$ cat config.mk
export PLATFORM = ihp-sg13g2
export DESIGN_NAME = sipo_deserializer_flat
export DESIGN_NICKNAME = d
export VERILOG_FILES = /design/src/rtl/sipo_deserializer_if.sv /design/src/rtl/sipo_deserializer.sv /design/src/flat_wrapper.sv
export SDC_FILE = /design/constraint.sdc
export NUM_CORES = 1
export LEC_CHECK = 0
export BUFFER_PORTS_ARGS = -buffer_cell sg13g2_buf_1
export CAP_MARGIN = 5
export CORE_AREA = 20 20 83 86
export DETAILED_ROUTE_END_ITERATION = 12
export DIE_AREA = 0 0 103 106
export HOLD_SLACK_MARGIN = 0.02
export PLACE_DENSITY = 0.81
export SLEW_MARGIN = 20
export SYNTH_ARGS = -nofsm -noshare
export SYNTH_HDL_FRONTEND = slang
export SYNTH_SLANG_ARGS = --single-unit
$ cat constraint.sdc
create_clock -name clk -period 1.1 [get_ports clk]
set_clock_uncertainty 0.2 [all_clocks]
set_input_delay 0 -clock clk [delete_from_list [all_inputs] [get_ports clk]]
set_output_delay 0 -clock clk [all_outputs]
set_load 0.05 [all_outputs]
$ cat src/rtl/sipo_deserializer_if.sv
// rtl/sipo_deserializer_if.sv - serial input and parallel output handshake bundle for sipo_deserializer
interface sipo_deserializer_if #(
    parameter int WIDTH = 8
);
    logic             bit_in;
    logic             bit_valid;
    logic             out_ready;
    logic [WIDTH-1:0] data_out;
    logic             data_valid;

    modport master (
        output bit_in,
        output bit_valid,
        output out_ready,
        input  data_out,
        input  data_valid
    );

    modport slave (
        input  bit_in,
        input  bit_valid,
        input  out_ready,
        output data_out,
        output data_valid
    );
endinterface

$ cat src/rtl/sipo_deserializer.sv
// rtl/sipo_deserializer.sv - serial-in parallel-out deserializer with one-word output buffer and overrun flag
module sipo_deserializer #(
    parameter int WIDTH     = 8,
    parameter int MSB_FIRST = 1,
    localparam int CW       = $clog2(WIDTH + 1)
) (
    input  logic          clk,
    input  logic          rst,
    sipo_deserializer_if.slave bus,
    input  logic          flush,
    input  logic          clr_ovr,
    output logic [CW-1:0] bit_cnt,
    output logic          overrun
);
    typedef enum logic {EMPTY, FULL} state_t;

    state_t           state_q, state_d;
    logic [WIDTH-1:0] shift_q, shift_d;
    logic [WIDTH-1:0] data_q, data_d;
    logic [CW-1:0]    cnt_q, cnt_d;
    logic             ovr_q, ovr_d;

    logic [WIDTH-1:0] shift_next;
    logic             capture;
    logic             complete;
    logic             accept;

    assign shift_next = (MSB_FIRST != 0) ? {shift_q[WIDTH-2:0], bus.bit_in}
                                         : {bus.bit_in, shift_q[WIDTH-1:1]};
    assign capture    = bus.bit_valid && !flush;
    assign complete   = capture && (cnt_q == CW'(WIDTH - 1));
    assign accept     = (state_q == FULL) && bus.out_ready;

    always_comb begin
        state_d = state_q;
        shift_d = shift_q;
        data_d  = data_q;
        cnt_d   = cnt_q;
        ovr_d   = ovr_q;

        if (flush) begin
            shift_d = '0;
            cnt_d   = '0;
        end else if (capture) begin
            if (complete) begin
                shift_d = '0;
                cnt_d   = '0;
            end else begin
                shift_d = shift_next;
                cnt_d   = cnt_q + CW'(1);
            end
        end

        // A completed word only has a home if the buffer is empty or being drained this edge.
        if (complete) begin
            if (state_q == EMPTY || accept) begin
                data_d  = shift_next;
                state_d = FULL;
            end
        end else if (accept) begin
            state_d = EMPTY;
        end

        if (complete && state_q == FULL && !accept) begin
            ovr_d = 1'b1;
        end else if (clr_ovr) begin
            ovr_d = 1'b0;
        end
    end

    always_ff @(posedge clk or posedge rst) begin
        if (rst) begin
            state_q <= EMPTY;
            shift_q <= '0;
            data_q  <= '0;
            cnt_q   <= '0;
            ovr_q   <= 1'b0;
        end else begin
            state_q <= state_d;
            shift_q <= shift_d;
            data_q  <= data_d;
            cnt_q   <= cnt_d;
            ovr_q   <= ovr_d;
        end
    end

    assign bus.data_out   = data_q;
    assign bus.data_valid = (state_q == FULL);
    assign bit_cnt        = cnt_q;
    assign overrun        = ovr_q;
endmodule

$ cat src/flat_wrapper.sv
// flat-port wrapper written by rule: the top's interface ports become plain ports
module sipo_deserializer_flat 
#(
    parameter int WIDTH     = 8,
    parameter int MSB_FIRST = 1,
    localparam int CW       = $clog2(WIDTH + 1)
)
  (clk, rst, flush, clr_ovr, bit_cnt, overrun, bus_bit_in, bus_bit_valid, bus_out_ready, bus_data_out, bus_data_valid);
  sipo_deserializer_if #(.WIDTH(WIDTH)) bus_i ();
  input  logic clk;
  input  logic rst;
  input  logic flush;
  input  logic clr_ovr;
  output logic [CW-1:0] bit_cnt;
  output logic overrun;
  input wire logic [$bits(bus_i.bit_in)-1:0] bus_bit_in;
  input wire logic [$bits(bus_i.bit_valid)-1:0] bus_bit_valid;
  input wire logic [$bits(bus_i.out_ready)-1:0] bus_out_ready;
  output wire logic [$bits(bus_i.data_out)-1:0] bus_data_out;
  output wire logic [$bits(bus_i.data_valid)-1:0] bus_data_valid;
  assign bus_i.bit_in = bus_bit_in;
  assign bus_i.bit_valid = bus_bit_valid;
  assign bus_i.out_ready = bus_out_ready;
  assign bus_data_out = bus_i.data_out;
  assign bus_data_valid = bus_i.data_valid;
  sipo_deserializer #(.WIDTH(WIDTH), .MSB_FIRST(MSB_FIRST)) u_core (.clk(clk), .rst(rst), .bus(bus_i), .flush(flush), .clr_ovr(clr_ovr), .bit_cnt(bit_cnt), .overrun(overrun));
endmodule
## After elaboration in Yosys (flattened, before gate mapping)

Index checks and enable logic that the tools add are counted.
Widths: inputs -> output; s select.

- Register bits: 21
- Bits in latches: 0
- Memory bits (writable): 0
- Memory bits (read-only): 0
- Input bits: 7
- Output and inout port bits: 14
- Word-level logic and storage cells: 33
- Memories kept: 0

- Add/sub/neg operators: 1
- $mul: 0
- Divide/modulo/power cells: 0
- Order comparisons: 0
- Eq/ne operators: 2
- Shift operators: 0
- Muxes and demuxes: 11
- Bitwise gates (word level): 1
- Reduce and logical (&&, ||, !) cells: 13

Operators with widths:

| kind | count |
|---|---|
| $mux 7 | 3 |
| $mux 4 | 3 |
| $reduce_bool 2->1 | 3 |
| $logic_and 1x1->1 | 5 |
| $mux 1 | 5 |
| $add 4x1->4 const B | 1 |
| $eq 4x3->1 const B | 1 |
| $reduce_and 2->1 | 2 |
| $logic_not 1->1 | 2 |
| $ne 2x2->1 const B | 1 |
| $logic_or 1x1->1 | 1 |
| $not 1->1 | 1 |

## Depth between registers and ports, before layout

Gate-level depths: netlist (run 1).

- Depth after elaboration: 6
- Depth in mapped cells: 5
- Mapped depth without buffers: 3

## Least setup slack after synthesis (run 1)

OpenSTA, ideal clock, no wires.

- Path type: register to register
- Start: register u_core.cnt_q[1], in the netlist u_core.bit_cnt[1]
- End: register u_core.data_q[0], in the netlist u_core.bus.data_out[0]
- Setup time: 123 ps
- Arrival: 929 ps
- Data required time: 777 ps
- Slack: -152 ps
- Stages on the path, launching flop included: 5
- Path buffers: 1
- Clock period less this slack: 1252 ps
- Cells stage by stage: dfrbpq_1 -> and4_1 -> and3_1 -> buf_8 -> mux2_1

- Word-level cells in the longest chain between the ends: 3

Ends and longest elaborated chain:

| what | RTL line | text |
|---|---|---|
| from (decl) | sipo_deserializer.sv:20 | `logic [CW-1:0] cnt_q, cnt_d;` |
| from (signal assigned) | sipo_deserializer.sv:82 | `cnt_q <= cnt_d;` |
| $eq 4x3->1 | sipo_deserializer.sv:31 | `assign complete = capture && (cnt_q == CW'(WIDTH - 1));` |
| $logic_and 1x1->1 | sipo_deserializer.sv:31 |  |
| $reduce_and 2->1 (no source line) | - |  |
| to (signal assigned) | sipo_deserializer.sv:81 | `data_q <= data_d;` |
| to (decl) | sipo_deserializer.sv:19 | `logic [WIDTH-1:0] data_q, data_d;` |

Every way passes these cells.
A chain may end at the register's enable or synchronous reset.

## Worst setup path in the final report (run 1)

- Start: register u_core.cnt_q[0], in the netlist u_core.bit_cnt[0]
- End: register u_core.data_q[6], in the netlist u_core.bus.data_out[6]

Same word-level chain as after synthesis.

==> summary.md, run 1 <==
| Metric | Value |
|---|---|
| Initial core utilization | `44.62%` |
| Hold buffer count at CTS | `7` |
| Post-synth top flop | `dfrbpq_1` |
| Site Rows | `16` |
| Max-Slew Margin vs Limit | `approximately 91%` |
| Clock Sinks | `21` |
| WP data required | `between 0.9 and 1 ns` |
| CTS clk-pin slew, worst paths | `around 0.060 ns` |
| Final setup viols | `0` |
| N_taps | `0` |
| Yosys reg bits | `21` |
| Min Hold Slack | `-0.09459 ns` |
| Worst slew pin tran | `roughly 0.24 ns` |
| Inserted Clock Buffers | `5` |
| Drt via density | `5.712` |
| Max-Cap Viols | `0` |
| Final #Nets | `131` |
| Largest area contributor in the netlist | `dfrbpq_1` |
| CTS tree | `built` |
| WL/cell | `roughly 24 µm` |
| R2R Setup Slk | `roughly 0.022 ns` |
| Post-synthesis cell count | `between 80 and 90` |
| Die ar. | `10920 µm²` |
| DRC viols | `0` |
| RSZ-0062 raised after global routing | `yes` |
| Maximum number of pins on one net before global-route repair | `9` |
| Port bufs | `20` |
| GRT overflow | `0` |
| Die width | `between 100 and 150 µm` |
| Drt first-iter violations | `56` |
| Netlist cell types | `17` |
| Post-synthesis sequential area ratio | `between 60% and 70%` |
| Synth cell count leaders | `21 x dfrbpq_1, 10 x nand2b_1, 8 x mux2_1, 8 x o21ai_1` |
| Synthesized Nets | `89` |
| First-pass GRT wire length | `between 4000 and 5000 µm` |
| Max Transition Viols Final | `0` |
| Vias | `about 710` |
| Worst-Skew Late Latency | `roughly 0.2 ns` |
| Placer Congestion | `about 0.48` |
| Setup_tns | `0 ns` |
| Placed Cells | `108` |
| Antenna-violating nets left | `0` |
| Root Buffer | `buf_2` |
| Synthesized area per cell | `20.53 µm²` |
| Final non-filler cell total | `between 100 and 150` |
| Top cells by area, synth | `dfrbpq_1 61%, mux2_1 8.6%, nand2b_1 5.4%, o21ai_1 4.3%, a21oi_1 3.8%` |
| R2R cell count | `4` |
| Hold crit path type | `in2reg` |
| Critical Path Fanout Max | `8` |
| Post-Syn Area | `1684 µm²` |
| Dpl hpwl | `2116 µm` |
| Hold Path Origin | `bus_bit_valid` |
| WHS Endpoint | `u_core.bus.data_valid` |
| Hold path depth | `4` |
| Worst r2r dst | `u_core.bus.data_out[6]` |
| CP Capture Type | `register` |
| Initial antenna violation count | `0` |
| Max-fanout violation count | `0` |
| Leak | `119.3 nW` |
| Critical path type | `reg2reg` |
| Layout fillers | `200` |
| First drt pass iteration count | `4` |
| Most frequent cell after synthesis | `dfrbpq_1` |
| P per Cell Area | `680.0 nW/µm²` |
| Antenna Cells | `0` |
| Die height | `roughly 110 µm` |
| WL final | `between 3000 and 4000 µm` |
| Worst slack, placed | `approximately 0.034 ns` |
| Total GRT Usage | `around 4.4%` |
| Startpoint types | `register` |
| Core ar. | `~3800 µm²` |
| Setup ws final | `0.02194 ns` |
| Final period util | `just under 100%` |
| Area grow syn2layout | `23.06%` |
| H-tree depth | `2` |
| Status | `finished, violations left` |
| I/O pin count | `21` |
| Post-route total power | `1.409 mW` |
| Failing checks | `hold timing` |
| Yosys top cell area share | `61.10%` |
| Peak supply drop | `0.003647 V` |
| Longest Clk Path Bufs | `2` |
| Vias in the first global route | `~760` |
| Tmin final | `1.078 ns` |
| CP arrival | `approximately 0.97 ns` |
| FMAX | `between 900 and 1000 MHz` |
| Worst r2r src | `u_core.bit_cnt[0]` |
| Ys Warns | `1` |
| Final hold vios | `3` |
| Share of post-route cells with drive strength above 1 | `11.20%` |
## flip-flops by register name, summed over array words and instances, names as in the netlist
| signal | cells |
|---|---|
| u_core.bus.data_out | 8 |
| u_core.shift_q | 7 |
| u_core.bit_cnt | 4 |
| u_core.bus.data_valid | 1 |
| u_core.overrun | 1 |
## area by class of cell
| cell class | instances | area, µm² | share of cell area, % |
|---|---|---|---|
| Clock buffer | 5 | 45.36 | 2.189 |
| Timing Repair Buffer | 39 | 373.8 | 18.04 |
| Inverter | 2 | 10.89 | 0.5254 |
| Clock inverter | 3 | 16.33 | 0.7881 |
| Sequential cell | 21 | 1034 | 49.91 |
| Multi-Input combinational cell | 55 | 591.5 | 28.55 |
## power by group
group,total [mW],switching (mW),internal (mW)
logic,0.0966,0.0542,0.0424
clock network,0.270,0.171,0.0991
registers,1.04,0.00379,1.04
total,1.41,0.229,1.18
## cells by family after synthesis
kind of cell,count (synthesis),share of synthesized area (%)
AO/OA/AOI/OAI,15,8.082
XOR/XNOR,3,2.586
buffers and inverters,6,4.310
flip-flops,21,61.10
multiplexers,8,8.621
AND/OR/NAND/NOR,29,15.30
## how the worst max path moves through the flow
stage / from / slack [ns] / depth (start not counted) / end
after detailed placement: u_core.bit_cnt[2] / 0.03 / 4 / u_core.bus.data_out[1]
final: u_core.bit_cnt[0] / 0.02 / 4 / u_core.bus.data_out[6]
after floorplan: u_core.bit_cnt[2] / -0.05 / 4 / u_core.bus.data_out[0]
after global routing: u_core.bit_cnt[0] / -0.02 / 4 / u_core.bus.data_out[3]
after global placement: u_core.bit_cnt[2] / 0.06 / 4 / u_core.bus.data_out[2]
after CTS: u_core.bit_cnt[1] / 0.004 / 4 / u_core.shift_q[5]
## repair_timing
action,4_1_cts,5_1_grt
pin swaps,0,1
gates resized for setup,0,2
setup buffers,2,1
endpoints found under the hold margin,20,3
setup endpoints to repair,1,13
## routing by layer
metal | track usage [%] | wire length (µm)
Metal2 | 12.28 | 1739
Metal3 | 6.122 | 1197
Metal4 | 0 | 80
Metal5 | 0 | 0
## worst max-delay path: stages, from the launching register on
cell	delay, ns
dfrbpq_2	0.20
and4_1	0.18
and3_1	0.14
buf_8	0.09
mux2_1	0.15
## placed cells by master (no fill, tap or decap)
cell | Yosys | layout
o21ai_1 | 8 | 8
buf_2 | 0 | 7
dfrbpq_2 | 0 | 3
nand2_1 | 4 | 3
xor2_1 | 2 | 2
inv_1 | 2 | 5
dlygate4sd3_1 | 0 | 7
nand3_1 | 1 | 1
nor2_1 | 4 | 4
xnor2_1 | 1 | 1
and2_1 | 7 | 7
nand2_2 | 0 | 1
and4_1 | 1 | 1
nand2b_2 | 0 | 1
nand2b_1 | 10 | 9
a21oi_1 | 7 | 7
dfrbpq_1 | 21 | 18
nor3_1 | 1 | 1
buf_4 | 0 | 1
buf_1 | 2 | 28
mux2_1 | 8 | 8
buf_8 | 2 | 1
and3_1 | 1 | 1
## metrics by stage
stage                     instance area (µm²)  util (%)
after global routing                     2072     54.90
after detailed placement                 1865     49.42
after global placement                   1865     49.42
after floorplan                          1689         -
after CTS                                2063     54.66
final                                    2072     54.90
No activity file was read; power rests on OpenSTA's default activity.
==> inputs of run 2 (changes only) <==
--- a/config.mk
+++ b/config.mk
@@ -12,6 +12,7 @@
 export DIE_AREA = 0 0 103 106
 export HOLD_SLACK_MARGIN = 0.02
 export PLACE_DENSITY = 0.81
+export REMOVE_ABC_BUFFERS = 1
 export SLEW_MARGIN = 20
 export SYNTH_ARGS = -nofsm -noshare
 export SYNTH_HDL_FRONTEND = slang
==> run 2 against run 1 <==
  * Via count is 5.3% lower
  * Clock-buffer cell count unchanged
  * Clock power about the same
  * Critical path type unchanged
  * Combinational power fell by 4.7%
  * Critical endpoint unchanged
  * First-iteration DRC count down 29%
  * Core utilization shrank 0.38 points
  * Worst setup slack gained 0.00062 ns
  * Register-to-register slack about the same
  * The run still ends with hold timing unresolved
  * Die area stayed put
  * Largest power group unchanged
  * Total power shrank 0.48%
  * Non-clock buffer count grew 2
  * Global-route usage fell by 0.28 points
==> summary.md, run 2 (synthesized netlist as in run 1, its figures left out) <==
| Metric | Value |
|---|---|
| Status | `finished, violations left` |
| Failing checks | `hold timing` |
| Final Core Density | `54.52% (-0.38 points)` |
| Antenna-violating nets left | `0 (unchanged)` |
| Final #Nets | `133 (+1.5%)` |
| Placer Congestion | `0.5130 (+7.2%)` |
| Total GRT Usage | `4.084% (-0.28 points)` |
| Crit-path cells | `and4_1, and3_1, buf_8, mux2_1` |
| N_taps | `0 (unchanged)` |
| Worst-Skew Late Latency | `0.21 ns (about the same)` |
| CP arrival | `0.97 ns (about the same)` |
| Die ar. | `10920 µm² (unchanged)` |
| Instance count on the critical path | `4 (unchanged)` |
| Buf+Inv Stages, Crit Path | `1 (unchanged)` |
| CTS clk-pin slew, worst paths | `0.07 ns (about the same)` |
| Drt first-iter violations | `40 (-29%)` |
| Worst slew pin tran | `0.2282 ns (-0.007847 ns)` |
| First-pass GRT wire length | `4593 µm (-7.1%)` |
| Maximum number of pins on one net before global-route repair | `9 (unchanged)` |
| Final non-filler cell total | `127 (+1.6%)` |
| Max FFs per register | `8 (unchanged)` |
| Tmin final | `1.077 ns (-0.0006195 ns)` |
| Hold path depth | `4 (unchanged)` |
| WL final | `2941 µm (-2.5%)` |
| WL/cell | `23.16 µm (-4.0%)` |
| Core ar. | `3774 µm² (unchanged)` |
| WP data required | `0.99 ns (about the same)` |
| Drt via density | `5.323 (-6.8%)` |
| Startpoint types | `register` |
| Root Buffer | `buf_2` |
| Peak supply drop | `0.005205 V (+43%)` |
| Final period util | `97.95% (about the same)` |
| CP top delay family | `simple AND/OR/NAND/NOR gates` |
| Final hold vios | `3 (unchanged)` |
| Setup_tns | `0 ns (unchanged)` |
| Crit path max-delay cell type | `dfrbpq_2` |
| Min Hold Slack | `-0.1196 ns (-0.02500 ns)` |
| Max-Slew Margin vs Limit | `90.90% (+0.31 points)` |
| P per Cell Area | `681.4 nW/µm² (+0.22%)` |
| Initial core utilization | `44.62% (unchanged)` |
| Max-Cap Viols | `0 (unchanged)` |
| DRC viols | `0 (unchanged)` |
| First drt pass iteration count | `4 (unchanged)` |
| FMAX | `928.1 MHz (about the same)` |
| Critical Path Fanout Max | `8 (unchanged)` |
| Antenna Cells | `0 (unchanged)` |
| I/O pin count | `21 (unchanged)` |
| Die width | `103 µm (unchanged)` |
| CTS tree | `built` |
| Placed Cells | `112 (+3.7%)` |
| Clock Sinks | `21 (unchanged)` |
| Inserted Clock Buffers | `5 (unchanged)` |
| R2R cell count | `4 (unchanged)` |
| Share of post-route cells with drive strength above 1 | `7.087% (-4.1 points)` |
| CP max stage delay | `0.20 ns (about the same)` |
| Dpl hpwl | `2232 µm (+5.5%)` |
| Vias in the first global route | `720 (-4.6%)` |
| Most frequent cells in the layout | `32 x buf_1, 20 x dfrbpq_1, 10 x nand2b_1` |
| Hold buffer count at CTS | `6 (-1)` |
| RSZ-0062 raised after global routing | `yes` |
| Site Rows | `16 (unchanged)` |
| Final setup viols | `0 (unchanged)` |
| CP Capture Type | `register` |
| Critical path type | `reg2reg` |
| Max Transition Viols Final | `0 (unchanged)` |
| Port bufs | `20 (unchanged)` |
| Initial antenna violation count | `0 (unchanged)` |
| Longest Clk Path Bufs | `2 (unchanged)` |
| Most common cell after layout, fill and taps aside | `buf_1` |
| GRT overflow | `0 (unchanged)` |
| Die height | `106 µm (unchanged)` |
| Area grow syn2layout | `22.20%` |
| Hold crit path type | `in2reg` |
| Post-route total power | `1.402 mW (-0.48%)` |
| H-tree depth | `2 (unchanged)` |
| Vias | `676 (-5.3%)` |
| Max-fanout violation count | `0 (unchanged)` |
| Leak | `116.3 nW (-2.5%)` |
run 2: what timing repair did:
action,4_1_cts,5_1_grt
endpoints found under the hold margin,12,3
endpoints found under the setup margin,0,6
resized for setup,0,1
setup buffers,0,1
run 2: final timing paths:
check / start / to / slack, ns
setup / recovery: u_core.bit_cnt[0] / u_core.bus.data_out[6] / 0.02
hold / removal: bus_bit_valid / u_core.bus.data_valid / -0.12
max in group asynchronous: rst / u_core.bit_cnt[2] / 0.17
setup reg to reg: u_core.bit_cnt[0] / u_core.bus.data_out[6] / 0.02
hold reg to reg: u_core.shift_q[6] / u_core.shift_q[6] / 0.11
min in group asynchronous: rst / u_core.shift_q[4] / 0.26
run 2: per-layer routing:
layer,track usage (%),up-vias,routed length [µm]
Metal1,-,378,-
Metal2,10.76,290,1615
Metal3,6.254,8,1294
Metal4,0,0,31
Metal5,0,-,0
run 2: power breakdown:
group / internal [mW] / total, mW / switching, mW
clock: 0.0989 / 0.268 / 0.169
combinational: 0.0387 / 0.0921 / 0.0534
sequential: 1.04 / 1.04 / 0.00401
total: 1.18 / 1.40 / 0.226
run 2: final cells by class:
class,instances,area (µm²)
multi-input cells,55,582.4
fillers,218,1716
clock buffers,5,45.36
clock inverters,3,16.33
inverters,2,10.89
flip-flops and latches,21,1031
repair buffers,41,372.0
run 2: metrics by stage:
step | worst slack (ns) | area, µm²
2_1_floorplan | -0.2102 | 1622
3_3_place_gp | 0.06597 | 1889
3_5_place_dp | 0.03665 | 1889
4_1_cts | 0.01424 | 2048
5_1_grt | -0.003392 | 2058
6_report | 0.02256 | 2058
run 2: worst min-delay path, stage by stage:
cell     delay, ns
buf_1         0.06
and4_1        0.10
nand2_1       0.05
nand2_1       0.05
==> inputs of run 3 (changes only) <==
--- a/config.mk
+++ b/config.mk
@@ -7,9 +7,10 @@
 export LEC_CHECK = 0
 export BUFFER_PORTS_ARGS = -buffer_cell sg13g2_buf_1
 export CAP_MARGIN = 5
-export CORE_AREA = 20 20 83 86
+export CORE_AREA = 18 18 81 84
+export CTS_CLUSTER_SIZE = 7
 export DETAILED_ROUTE_END_ITERATION = 12
-export DIE_AREA = 0 0 103 106
+export DIE_AREA = 0 0 99 102
 export HOLD_SLACK_MARGIN = 0.02
 export PLACE_DENSITY = 0.81
 export REMOVE_ABC_BUFFERS = 1
==> run 3 against run 2 <==
  * The run still ends with hold timing unresolved
  * Non-clock buffer count decreased by 2
  * Largest power group unchanged
  * Routed wire length is 2.4% higher
  * Flip-flop and latch count unchanged
  * Critical path depth unchanged
  * Hold slack worse by 0.077 ns
  * Clock power is 1% lower
  * Global-route usage grew 0.48 points
==> summary.md, run 3 (synthesized netlist as in run 1, its figures left out) <==
| Metric | Value |
|---|---|
| Drt first-iter violations | `50 (+25%)` |
| Status | `finished, violations left` |
| Final period util | `98.29% (+0.34 points)` |
| I/O pin count | `21 (unchanged)` |
| RSZ-0062 raised after global routing | `yes` |
| Hold crit path type | `in2reg` |
| Drt via density | `5.752 (+8.1%)` |
| Max-Slew Margin vs Limit | `90.43% (-0.47 points)` |
| Tmin final | `1.081 ns (+0.003701 ns)` |
| Final #Nets | `131 (-1.5%)` |
| WP data required | `0.99 ns (about the same)` |
| First drt pass iteration count | `4 (unchanged)` |
| R2R Setup Slk | `0.02 ns (about the same)` |
| Register area | `1029 µm² (-0.18%)` |
| Initial antenna violation count | `0 (unchanged)` |
| N_taps | `0 (unchanged)` |
| CP Capture Type | `register` |
| Max-fanout violation count | `0 (unchanged)` |
| Part of the power in registers | `74.7% (+0.4 points)` |
| Worst r2r src | `u_core.bit_cnt[0]` |
| Total net switching power | `0.2233 mW (-1.3%)` |
| Startpoint types | `register` |
| Share of post-route cells with drive strength above 1 | `7.200% (+0.11 points)` |
| Vias in the first global route | `757 (+5.1%)` |
| R2R cell count | `4 (unchanged)` |
| Total GRT Usage | `4.568% (+0.48 points)` |
| Metal4 Usage GRT | `0% (unchanged)` |
| Internal power | `1.171 mW (-0.44%)` |
| Area grow syn2layout | `21.12%` |
| Area of the multi-input gates | `591.5 µm² (+1.6%)` |
| Maximum number of pins on one net before global-route repair | `9 (unchanged)` |
| Final hold vios | `6 (+3)` |
| Site Rows | `17 (+1)` |
| Sw frac | `16.02% (-0.11 points)` |
| Initial core utilization | `41.99% (-2.6 points)` |
| Die width | `99 µm (-3.9%)` |
| Layout fillers | `224 (+2.8%)` |
| Vias | `719 (+6.4%)` |
| Port bufs | `20 (unchanged)` |
| Antenna-violating nets left | `0 (unchanged)` |
| Die ar. | `10100 µm² (-7.5%)` |
| Dpl hpwl | `2217 µm (-0.67%)` |
| Max FFs per register | `8 (unchanged)` |
| Critical path type | `reg2reg` |
| CTS clk-pin slew, worst paths | `0.07 ns (about the same)` |
| Core ar. | `4010 µm² (+6.2%)` |
| Most frequent cells in the layout | `32 x buf_1, 21 x dfrbpq_1, 9 x nand2b_1` |
| Root Buffer | `buf_2` |
| Critical Path Fanout Max | `2 (-6)` |
| Leak | `133.7 nW (+15%)` |
| Inserted Clock Buffers | `5 (unchanged)` |
| Max-Cap Viols | `0 (unchanged)` |
| Setup ws final | `0.01885 ns (-0.003701 ns)` |
| FMAX | `924.9 MHz (-0.34%)` |
| GR Layer Usage Metal3 | `7.023% (+0.77 points)` |
| Antenna Cells | `0 (unchanged)` |
| Max Transition Viols Final | `0 (unchanged)` |
| Clock Sinks | `21 (unchanged)` |
| First-pass GRT wire length | `4874 µm (+6.1%)` |
| Worst setup path startpoint | `u_core.bit_cnt[0]` |
| Worst-Skew Late Latency | `0.20 ns (about the same)` |
| Worst slack, placed | `0.02160 ns (-0.01505 ns)` |
| Worst slew pin tran | `0.2398 ns (+0.01169 ns)` |
| Failing checks | `hold timing` |
| Most common cell after layout, fill and taps aside | `buf_1` |
| GR peak layer | `Metal2` |
| GRT overflow | `0 (unchanged)` |
| Final setup viols | `0 (unchanged)` |
| Peak supply drop | `0.003530 V (-32%)` |
| WL/cell | `24.10 µm (+4.1%)` |
| WL final | `3012 µm (+2.4%)` |
| CTS tree | `built` |
| Worst r2r dst | `u_core.bus.data_out[0]` |
| Comb power frac | `6.4% (-0.2 points)` |
| Metal2 global-route usage | `11.71% (+0.95 points)` |
| CP arrival | `0.97 ns (about the same)` |
| Longest Clk Path Bufs | `2 (unchanged)` |
| Die height | `102 µm (-3.8%)` |
| P per Cell Area | `683.5 nW/µm² (+0.31%)` |
| Post-route total power | `1.394 mW (-0.57%)` |
| Placer Congestion | `0.5196 (+1.3%)` |
| DRC viols | `0 (unchanged)` |
| H-tree depth | `2 (unchanged)` |
| Min Hold Slack | `-0.1961 ns (-0.07652 ns)` |
| Clock network fraction of total power | `18.9% (-0.2 points)` |
| Critical Path End | `u_core.bus.data_out[0]` |
| Hold buffer count at CTS | `5 (-1)` |
-- run 3: cell count changes in the layout (fill, tap and decap cells not counted) --
cell,before,now
buf_2,7,6
dfrbpq_1,20,21
dfrbpq_2,1,0
dlygate4sd3_1,6,5
nand2_1,4,3
nand2_2,0,1
nand2b_1,10,9
nand2b_2,0,1
-- run 3: per-stage QoR --
step                cell area [µm²]  utilization (%)  std cells  setup TNS, ns
floorplan                      1622                -         78         -1.682
global placement               1878            46.83        111              0
detailed placement             1878            46.83        111              0
CTS                            2023            50.45        124              0
global route                   2039            50.86        125       -0.04401
finish                         2039            50.86        125              0
-- run 3: worst min path at each step --
stage | start | endpoint | slack, ns | cells past startpoint
after floorplan | flush | u_core.shift_q[0] | -0.15 | 1
after global placement | clr_ovr | u_core.overrun | -0.008 | 3
after detailed placement | clr_ovr | u_core.overrun | -0.001 | 3
after CTS | flush | u_core.bit_cnt[0] | -0.20 | 2
after global routing | flush | u_core.shift_q[0] | -0.20 | 2
final | flush | u_core.bit_cnt[0] | -0.20 | 2
-- run 3: cell type report --
type | instances | share of cell area [%]
Multi-Input combinational cell | 55 | 29.00
Inverter | 2 | 0.5338
Sequential cell | 21 | 50.44
Timing Repair Buffer | 39 | 16.99
Clock buffer | 5 | 2.224
Clock inverter | 3 | 0.8007
-- run 3: worst max-delay path, cell delays in order, from the launching register on --
cell and delay, ns:
dfrbpq_1 0.20, and4_1 0.16, and3_1 0.14, buf_2 0.10, mux2_1 0.16
-- run 3: repair_timing --
item / 4_1_cts / 5_1_grt
pin swaps: 0 / 1
hold endpoints to repair: 14 / 6
endpoints found under the setup margin: 1 / 13
gates cloned: 0 / 0
setup buffers: 0 / 1
resized for setup: 1 / 2
-- run 3: power groups by stage --
stage	logic [mW]	registers, mW	clock network, mW
floorplan	0.0281	1.08	0
global placement	0.0737	1.06	0
CTS	0.0882	1.04	0.269
finish	0.0894	1.04	0.264
detailed placement	0.0764	1.06	0
global route	0.0965	1.04	0.305
-- run 3: metal layers --
metal,up-vias,routed length [µm]
Metal1,374,-
Metal2,329,1678
Metal3,16,1258
Metal4,0,76
Metal5,-,0
